==> config.mk <==
export PLATFORM = asap7
export DESIGN_NAME = p3to3_seq_flat
export DESIGN_NICKNAME = d
export VERILOG_FILES = /design/src/rtl/p3to3_seq_if.sv /design/src/rtl/p3to3_seq.sv /design/src/flat_wrapper.sv
export SDC_FILE = /design/constraint.sdc
export NUM_CORES = 1
export LEC_CHECK = 0
export BUFFER_PORTS_ARGS = -buffer_cell BUFx2_ASAP7_75t_R
export CORE_MARGIN = 1
export CORE_UTILIZATION = 56
export CORNER = WC
export DETAILED_ROUTE_END_ITERATION = 8
export PLACE_DENSITY = 0.93
export SLEW_MARGIN = 20
export SYNTH_ARGS = -nofsm -noshare
export SYNTH_HDL_FRONTEND = slang
export SYNTH_SLANG_ARGS = --single-unit
==> constraint.sdc <==
# times in ps, capacitances in fF
create_clock -name clk_in -period 460 [get_ports clk_in]
set_input_delay 69 -clock clk_in [delete_from_list [all_inputs] [get_ports clk_in]]
set_output_delay 69 -clock clk_in [all_outputs]
set_load 2 [all_outputs]
==> src/rtl/p3to3_seq_if.sv <==
// Host and datapath signal bundle for the p3to3 neuron sequencer.
// The sequencer sits on the slave side; the host plus external datapath sit on the master side.
interface p3to3_seq_if #(
    parameter int N = 8
);
    logic           start_in;
    logic           dir_in;
    logic [N-1:0]   fcontrol_in;
    logic [3*N-1:0] fin_in;
    logic [3*N-1:0] bin_in;
    logic           ready_out;
    logic           done_out;
    logic [N-1:0]   fout_out;
    logic [N-1:0]   bout_out;
    logic [N-1:0]   bcontrol_out;
    logic           dp_fcontrol_out;
    logic [2:0]     dp_fin_out;
    logic [2:0]     dp_bin_out;
    logic           dp_fout_in;
    logic           dp_bout_in;
    logic           dp_bcontrol_in;

    modport master (
        output start_in, dir_in, fcontrol_in, fin_in, bin_in,
        output dp_fout_in, dp_bout_in, dp_bcontrol_in,
        input  ready_out, done_out, fout_out, bout_out, bcontrol_out,
        input  dp_fcontrol_out, dp_fin_out, dp_bin_out
    );

    modport slave (
        input  start_in, dir_in, fcontrol_in, fin_in, bin_in,
        input  dp_fout_in, dp_bout_in, dp_bcontrol_in,
        output ready_out, done_out, fout_out, bout_out, bcontrol_out,
        output dp_fcontrol_out, dp_fin_out, dp_bin_out
    );
endinterface

==> src/rtl/p3to3_seq.sv <==
// Time-multiplexes N neurons onto one external p3to3 datapath, one neuron per cycle,
// collecting forward or backward results into per-neuron output registers.
module p3to3_seq #(
    parameter int N = 8
) (
    input  logic         clk_in,
    input  logic         rst_in_n,
    p3to3_seq_if.slave   bus
);
    localparam int IW = (N > 1) ? $clog2(N) : 1;
    localparam logic [IW-1:0] LAST = IW'(N - 1);

    typedef enum logic [1:0] {IDLE, RUN, DONE} state_t;

    state_t         state, state_nx;
    logic [IW-1:0]  idx;
    logic           dir_q;
    logic           armed;
    logic [N-1:0]   fc_q;
    logic [3*N-1:0] fin_q;
    logic [3*N-1:0] bin_q;
    logic           accept;
    logic           last;

    always_comb begin
        state_nx            = state;
        last                = (idx == LAST);
        bus.ready_out       = (state != RUN);
        bus.done_out        = (state == DONE);
        bus.dp_fcontrol_out = 1'b0;
        bus.dp_fin_out      = 3'b000;
        bus.dp_bin_out      = 3'b000;
        // armed keeps the first edge after reset release from taking a start
        accept              = bus.start_in && bus.ready_out && armed;
        unique case (state)
            IDLE: if (accept) state_nx = RUN;
            RUN: begin
                bus.dp_fcontrol_out = fc_q[idx];
                bus.dp_fin_out      = fin_q[3*idx +: 3];
                bus.dp_bin_out      = bin_q[3*idx +: 3];
                if (last) state_nx = DONE;
            end
            DONE:    state_nx = accept ? RUN : IDLE;
            default: state_nx = IDLE;
        endcase
    end

    always_ff @(posedge clk_in or negedge rst_in_n) begin
        if (!rst_in_n) begin
            state            <= IDLE;
            idx              <= '0;
            dir_q            <= 1'b0;
            armed            <= 1'b0;
            fc_q             <= '0;
            fin_q            <= '0;
            bin_q            <= '0;
            bus.fout_out     <= '0;
            bus.bout_out     <= '0;
            bus.bcontrol_out <= '0;
        end else begin
            state <= state_nx;
            armed <= 1'b1;
            if (accept) begin
                dir_q <= bus.dir_in;
                fc_q  <= bus.fcontrol_in;
                fin_q <= bus.fin_in;
                bin_q <= bus.bin_in;
                idx   <= '0;
            end else if (state == RUN) begin
                if (dir_q) begin
                    bus.bout_out[idx]     <= bus.dp_bout_in;
                    bus.bcontrol_out[idx] <= bus.dp_bcontrol_in;
                end else begin
                    bus.fout_out[idx] <= bus.dp_fout_in;
                end
                idx <= last ? '0 : idx + 1'b1;
            end
        end
    end
endmodule

==> src/flat_wrapper.sv <==
// flat-port wrapper written by rule: the top's interface ports become plain ports
module p3to3_seq_flat 
#(
    parameter int N = 8
)
  (clk_in, rst_in_n, bus_start_in, bus_dir_in, bus_fcontrol_in, bus_fin_in, bus_bin_in, bus_dp_fout_in, bus_dp_bout_in, bus_dp_bcontrol_in, bus_ready_out, bus_done_out, bus_fout_out, bus_bout_out, bus_bcontrol_out, bus_dp_fcontrol_out, bus_dp_fin_out, bus_dp_bin_out);
  p3to3_seq_if #(.N(N)) bus_i ();
  input  logic clk_in;
  input  logic rst_in_n;
  input wire logic [$bits(bus_i.start_in)-1:0] bus_start_in;
  input wire logic [$bits(bus_i.dir_in)-1:0] bus_dir_in;
  input wire logic [$bits(bus_i.fcontrol_in)-1:0] bus_fcontrol_in;
  input wire logic [$bits(bus_i.fin_in)-1:0] bus_fin_in;
  input wire logic [$bits(bus_i.bin_in)-1:0] bus_bin_in;
  input wire logic [$bits(bus_i.dp_fout_in)-1:0] bus_dp_fout_in;
  input wire logic [$bits(bus_i.dp_bout_in)-1:0] bus_dp_bout_in;
  input wire logic [$bits(bus_i.dp_bcontrol_in)-1:0] bus_dp_bcontrol_in;
  output wire logic [$bits(bus_i.ready_out)-1:0] bus_ready_out;
  output wire logic [$bits(bus_i.done_out)-1:0] bus_done_out;
  output wire logic [$bits(bus_i.fout_out)-1:0] bus_fout_out;
  output wire logic [$bits(bus_i.bout_out)-1:0] bus_bout_out;
  output wire logic [$bits(bus_i.bcontrol_out)-1:0] bus_bcontrol_out;
  output wire logic [$bits(bus_i.dp_fcontrol_out)-1:0] bus_dp_fcontrol_out;
  output wire logic [$bits(bus_i.dp_fin_out)-1:0] bus_dp_fin_out;
  output wire logic [$bits(bus_i.dp_bin_out)-1:0] bus_dp_bin_out;
  assign bus_i.start_in = bus_start_in;
  assign bus_i.dir_in = bus_dir_in;
  assign bus_i.fcontrol_in = bus_fcontrol_in;
  assign bus_i.fin_in = bus_fin_in;
  assign bus_i.bin_in = bus_bin_in;
  assign bus_i.dp_fout_in = bus_dp_fout_in;
  assign bus_i.dp_bout_in = bus_dp_bout_in;
  assign bus_i.dp_bcontrol_in = bus_dp_bcontrol_in;
  assign bus_ready_out = bus_i.ready_out;
  assign bus_done_out = bus_i.done_out;
  assign bus_fout_out = bus_i.fout_out;
  assign bus_bout_out = bus_i.bout_out;
  assign bus_bcontrol_out = bus_i.bcontrol_out;
  assign bus_dp_fcontrol_out = bus_i.dp_fcontrol_out;
  assign bus_dp_fin_out = bus_i.dp_fin_out;
  assign bus_dp_bin_out = bus_i.dp_bin_out;
  p3to3_seq #(.N(N)) u_core (.clk_in(clk_in), .rst_in_n(rst_in_n), .bus(bus_i));
endmodule
==> qor.txt, run 1 <==
Status = complete, but fails checks
Violated checks = negative setup slack
CP Capture Type = output port
Routability Congestion = 0.550
Row count = 39
# DRC = 0
Clk_skew = 6.38 ps
Total Routing Usage GR = 10.4%
WL per Instance = 1.86 um
Mapped Area = 63.7 sq um
Post-Route Utilization = 74.0%
H-tree Lvls = 3
Xor-xnor portion of the synthesized cell area = 0.252%
Maximum clock rate = 1.95 GHz
Mapped Avg Cell Area = 0.142 sq um
Placed inst area = 75.6 sq um
Worst EP required = 391 ps
Sink Count = 87
Vias in the first global route = 4,586
Register area share after synthesis = 51.8%
Final hold viol count = 0
Die Wd = 12.7 um
Layout Cells excl Fill = 767
Simple-gate portion of the synthesized area = 22.2%
Setup-failing EPs final = 7
Clk buf depth = 2
TritonCTS clock tree = done
Pins Over Slew Limit = 0
First-pass GRT wire length = 2170 um
Largest family of logic cells by synthesized area = simple AND/OR/NAND/NOR gates
Hold Path Class = in2async
Startpoint types = flip-flop
Number of buffers added on ports = 95
Clock root cell = BUFx4
Starting Density = 56.9%
Fill count = 490
Number of buffers inserted during clock tree synthesis = 9
Max-Cap Viols = 0
Reg2reg start = u_core.idx[0]
Compound-Gate Fraction of Synth Area = 18.4%
Vias/cell = 6.59
Die Footprint = 160 sq um
Adder-cell share of the synthesized area = 0%
Synth unique cells = 23
Fin crit period = 512 ps
Layout area overhead = 30.1%
VDD IR max = 5.73 mV
Detail Placement HPWL = 1000 um
Post-Syn Instances = 448
Clock slew at reported path FFs = 39 ps
FF+latch count, synth = 87
CP startpoint = u_core.idx[0]
Core area = 112 sq um
Antenna Nets Post-Route = 0
Total gr overflow = 0
Layout cell share with drive strength beyond 1 = 34.1%
Fin worst setup slack = -51.5 ps
Cell area power density = 11,900 nW/um^2
Crit path kind = reg2out
Pin count of the biggest net entering global routing = 56
Slew @ Worst Pin = 221 ps
Critical path peak fanout = 12
IO Count = 96
RSZ-0062 raised after global routing = yes
Critical Path AT = 443 ps
Fin crit share = 111%
DIE HEIGHT = 12.7 um
Post-route design area = 82.9 sq um
Post-layout nets = 747
Placed cells = 691
Leak pwr = 744 nW
Syn. warnings = 1
Relative slew slack = 31.0%
1st-pass router iterations = 4
Iter 0 DRT Violations = 123
Vias = 5,053
Ant diodes = 0
Clk Latency, worst-skew pair = 93 ps
DRT Wirelength = 1430 um
Yosys cell counts:
master,count,share of area (%)
OAI21x1,1,0.18
BUFx3,12,1.6
OR3x1,18,2.5
TIEHIx1,1,0.069
OR2x2,3,0.41
AO32x1,1,0.18
AND2x2,19,2.6
AND3x1,23,3.2
OA21x2,8,1.3
DFFASRHQNx1,87,52
BUFx6f,2,0.46
NAND2x1,24,3.3
NOR2x1,60,8.2
INVx1,47,3.2
AND4x1,4,0.64
AOI22x1,8,1.8
OA211x2,15,2.7
OR4x1,4,0.64
XNOR2x2,1,0.25
AND5x1,4,0.73
BUFx2,16,1.8
INVx2,1,0.092
AO21x1,89,12
per-stage QoR:
step                setup TNS, ps  total power, mW  hold slack [ps]  worst slack, ps
floorplan                       0            0.731             40.8             67.3
global placement                0            0.812              102             36.6
detailed placement              0            0.824              102             31.7
CTS                          -318            0.959           0.0122            -48.4
global route                 -433             1.01            0.426            -64.6
finish                       -339            0.984             1.18            -51.5
final cells by class:
cell class,instances,area (sq um),area share [%]
clock buffers,15,1.92,2.32
clock inverters,1,0.0729,0.0879
inverters,48,2.14,2.59
multi-input cells,282,26.3,31.7
flip-flops and latches,87,33.0,39.8
well taps,78,2.27,2.74
tie cells,88,3.85,4.64
repair buffers,168,13.4,16.1
layout by cell type, fill, tap and decap left out, drive strengths merged:
cell type / count
TIEHI: 88
DFFASRHQN: 87
AND5: 4
XNOR2: 1
NAND2: 24
AOI22: 8
OR2: 3
AND2: 19
AND4: 4
OAI21: 1
AO32: 1
OA211: 15
NOR2: 60
AO21: 89
BUF: 183
OA21: 8
INV: 49
OR3: 18
AND3: 23
OR4: 4
state kept, by name, summed over array words and instances (netlist names):
register	count
u_core.state	2
u_core.fin_q	24
u_core.armed	1
u_core.idx	3
u_core.bus.fout_out	8
u_core.bus.bcontrol_out	8
u_core.fc_q	8
u_core.bus.bout_out	8
u_core.bin_q	24
u_core.dir_q	1
cells by family after synthesis:
| kind of cell | count (synthesis) |
|---|---|
| other | 1 |
| AND/OR/NAND/NOR | 159 |
| flip-flops | 87 |
| buffers and inverters | 78 |
| AO/OA/AOI/OAI | 122 |
| XOR/XNOR | 1 |
worst paths after layout:
kind / endpoint / slack [ps] / depth (start not counted)
max: bus_dp_fcontrol_out / -52 / 7
max in group asynchronous: u_core.bin_q[1] / 290 / 2
max reg2reg: u_core.bus.bcontrol_out[7] / 10 / 7
min in group clk_in: u_core.dir_q / 5 / 2
min: u_core.bus.bcontrol_out[4] / 1 / 1
min reg2reg: u_core.bus.bout_out[6] / 102 / 2
power by group:
part | internal [mW] | switching, mW | leakage (nW)
Sequential | 0.294 | 0.0601 | 202
Combinational | 0.266 | 0.245 | 507
Clock | 0.0612 | 0.0569 | 35.2
Total | 0.621 | 0.362 | 744
routing by layer:
layer | global-route usage (%) | wire length [um]
M2 | 22.2 | 434
M3 | 21.9 | 758
M4 | 2.92 | 175
M5 | 4.03 | 55
M6 | 0 | 0
M7 | 0 | 0
timing repair:
item / in CTS / in global routing
hold buffers: 17 / 37
gates resized for setup: 11 / 12
pin swaps: 0 / 3
endpoints found under the hold margin: 17 / 37
setup buffers: 3 / 0
gates cloned: 2 / 1
setup endpoints to repair: 7 / 7
critical path, cell delays in order (launching register included):
cell         delay (ps)
DFFASRHQNx1          93
BUFx6f               40
BUFx12f              33
NAND2x1              15
OA211x2              58
OR3x1                45
AND3x1               29
BUFx3                31
Power figures use the tool's default switching activity.
==> inputs of run 2 (changes only) <==
ABC_AREA = 1   (was default)
CORE_UTILIZATION = 57   (was 56)
==> run 2 against run 1 <==
The run still ends with negative setup slack unresolved. Clock skew rose by 1.2 ps. Worst setup slack got worse by 0.99 ps. Synthesized area rose by 8.4%. Clock-buffer cell count fell by 3. Combinational power rose by 6.1%. Maximum frequency fell by 0.19%. Non-clock buffer count fell by 3. Total power rose by 1.6%. Clock power fell by 14%. Critical endpoint is now bus_dp_fin_out[1]. Largest cell class unchanged.
==> qor.txt, run 2 <==
Status = complete, but fails checks
Violated checks = negative setup slack
Vias in the first global route = 4,718 (+2.9%)
IO Count = 96 (unchanged)
Pins Over Slew Limit = 0 (unchanged)
First-pass GRT wire length = 2200 um (+1.3%)
Mapped Avg Cell Area = 0.143 sq um (+0.38%)
RSZ-0062 raised after global routing = yes
Clk_skew = 7.56 ps (+1.18 ps)
Layout cell share with drive strength beyond 1 = 34.8% (+0.65 points)
H-tree Lvls = 3 (unchanged)
Reg2reg start = u_core.state[1]
R2R setup slack = 37 ps (+28 ps)
Fin worst setup slack = -52.5 ps (-0.994 ps)
Routability Congestion = 0.554 (+0.76%)
Die Wd = 13.0 um (+2.7%)
Register area share after synthesis = 47.7% (-4.0 points)
Critical path endpoint = bus_dp_fin_out[1]
Detail Placement HPWL = 990 um (-1.3%)
Starting Density = 58.3% (+1.5 points)
Clk Latency, worst-skew pair = 95 ps (+2 ps)
Iter 0 DRT Violations = 137 (+11%)
1st-pass router iterations = 4 (unchanged)
Vias/cell = 6.21 (-5.7%)
Synth unique cells = 26 (+13%)
R2r endpoint = u_core.fin_q[9]
Synth async-reset ratio = 100% (unchanged)
Syn. warnings = 1 (unchanged)
Fin crit share = 111% (+0.22 points)
Relative slew slack = 41.7% (+11 points)
Mapped Area = 69.1 sq um (+8.4%)
# DRC = 0 (unchanged)
Ranking of synthesized cells by area = DFFASRHQNx1 48%, NOR2x1 11%, NAND2x1 6.3%
Largest registers = u_core.bin_q x24, u_core.fin_q x24
Clock root cell = BUFx4
Area leader, netlist = DFFASRHQNx1
Critical Path AT = 444 ps (about the same)
Sink Count = 87 (unchanged)
Leak pwr = 813 nW (+9.2%)
Final hold viol count = 0 (unchanged)
Main synth FF type = DFFASRHQNx1
Post-layout nets = 786 (+5.2%)
Most frequent cell after synthesis = DFFASRHQNx1
WL per Instance = 1.72 um (-7.2%)
Hold Path Class = in2reg
R2R depth = 6 (-1)
Startpoint types = flip-flop
Number of buffers added on ports = 95 (unchanged)
Post-Syn Instances = 484 (+8.0%)
Most instantiated cells after synthesis = 87 x DFFASRHQNx1, 86 x NOR2x1, 59 x INVx1
Max-Cap Viols = 0 (unchanged)
Core area = 118 sq um (+5.7%)
Area share of the largest cell type after synthesis = 47.7% (-4.0 points)
Simple-gate portion of the synthesized area = 23.6% (+1.4 points)
Fill count = 500 (+2.0%)
Cell area power density = 11,400 nW/um^2 (-3.9%)
Total power = 0.999 mW (+1.6%)
Maximum clock rate = 1.95 GHz (-0.19%)
CP Capture Type = output port
Number of buffers inserted during clock tree synthesis = 9 (unchanged)
Critical path peak fanout = 8 (-4)
Worst EP required = 391 ps (about the same)
Crit path kind = reg2out
Xor-xnor portion of the synthesized cell area = 0.232% (-0.020 points)
Fin crit period = 513 ps (+0.994 ps)
Largest family of logic cells by synthesized area = simple AND/OR/NAND/NOR gates
Slew @ Worst Pin = 186 ps (-34.3 ps)
Row count = 40 (+2.6%)
TritonCTS clock tree = done
DRT Wirelength = 1390 um (-2.2%)
Post-Route Utilization = 74.0% (about the same)
Setup-failing EPs final = 7 (unchanged)
Vias = 5,020 (-0.65%)
Layout area overhead = 26.9%
Total Routing Usage GR = 10.1% (-0.25 points)
VDD IR max = 6.70 mV (+17%)
DIE HEIGHT = 13.0 um (+2.7%)
Clock slew at reported path FFs = 42 ps (+2 ps)
CP startpoint = u_core.idx[0]
Compound-Gate Fraction of Synth Area = 19.8% (+1.3 points)
Commonest non-fill, non-tap cell in the layout = BUFx2
Adder-cell share of the synthesized area = 0% (unchanged)
Ant diodes = 0 (unchanged)
Antenna Nets Post-Route = 0 (unchanged)
Pin count of the biggest net entering global routing = 51 (-8.9%)
FF+latch count, synth = 87 (unchanged)
Die Footprint = 169 sq um (+5.5%)
Total gr overflow = 0 (unchanged)
Clk buf depth = 2 (unchanged)
Commonest non-fill, non-tap cells in the layout = 141 x BUFx2, 88 x TIEHIx1, 87 x DFFASRHQNx1, 85 x NOR2x1, 56 x INVx1
run 2: cell families after synthesis:
logic type,count (synthesis)
flip-flops,87
other,1
XOR/XNOR,1
AO/OA/AOI/OAI,128
buffers and inverters,86
AND/OR/NAND/NOR,181
run 2: through the flow:
step | hold WS [ps] | setup slack, ps | cells | TNS (ps) | cell area, sq um
2_1_floorplan | 40.8 | 64.5 | 571 | 0 | 72.9
3_3_place_gp | 102 | -14.3 | 737 | -37.7 | 80.6
3_5_place_dp | 102 | -18.1 | 737 | -44.1 | 80.6
4_1_cts | 0.767 | -36.8 | 770 | -244 | 84.5
5_1_grt | 0.0938 | -66.5 | 808 | -441 | 87.7
6_report | 5.73 | -52.5 | 808 | -348 | 87.7
run 2: how the worst min path moves through the flow:
| stage | start | endpoint | cells after the start |
|---|---|---|---|
| 2_1_floorplan | rst_in_n | u_core.armed | 0 |
| 3_3_place_gp | u_core.bus.bcontrol_out[6] | u_core.bus.bcontrol_out[6] | 3 |
| 5_1_grt | bus_fin_in[20] | u_core.fin_q[20] | 2 |
| 6_report | bus_bin_in[6] | u_core.bin_q[6] | 2 |
| 4_1_cts | bus_bin_in[19] | u_core.bin_q[19] | 2 |
| 3_5_place_dp | u_core.bus.bout_out[0] | u_core.bus.bout_out[0] | 3 |
run 2: routing by layer:
layer | track usage [%] | wire, um | part of all wire, % | vias to the layer above
M7 | 0 | 0 | 0 | -
M6 | 0 | 0 | 0 | 0
M5 | 2.89 | 51 | 3.7 | 0
M4 | 3.59 | 164 | 12 | 65
M3 | 21.1 | 738 | 53 | 351
M2 | 22.2 | 439 | 32 | 2694
M1 | - | - | - | 1910
run 2: repair_timing:
action,CTS,global route
hold endpoints to repair,8,38
pin swaps,4,4
hold buffers,8,38
gates resized for setup,31,3
cloned,2,0
endpoints found under the setup margin,7,7
setup buffers,7,0
run 2: report_power, final:
| part | internal, mW | switching [mW] | leakage [nW] | total (mW) |
|---|---|---|---|---|
| sequential | 0.298 | 0.0567 | 209 | 0.355 |
| combinational | 0.254 | 0.289 | 579 | 0.543 |
| clock | 0.0403 | 0.0603 | 26.0 | 0.101 |
run 2: critical path: stages (launching register included):
cell         delay (ps)
DFFASRHQNx1         106
BUFx6f               40
BUFx6f               33
BUFx12f              29
OR2x2                37
AOI21x1              23
OAI21x1              20
AOI21x1              24
BUFx3                33
run 2: final cells by class:
type,instances,area [sq um],share of cell area [%]
Clock buffer,12,1.24,1.41
Clock inverter,4,0.365,0.416
Tap cell,80,2.33,2.66
Inverter,62,2.87,3.28
Tie cell,88,3.85,4.39
Multi-Input combinational cell,310,30.2,34.5
Timing Repair Buffer,165,13.8,15.7
Sequential cell,87,33.0,37.6
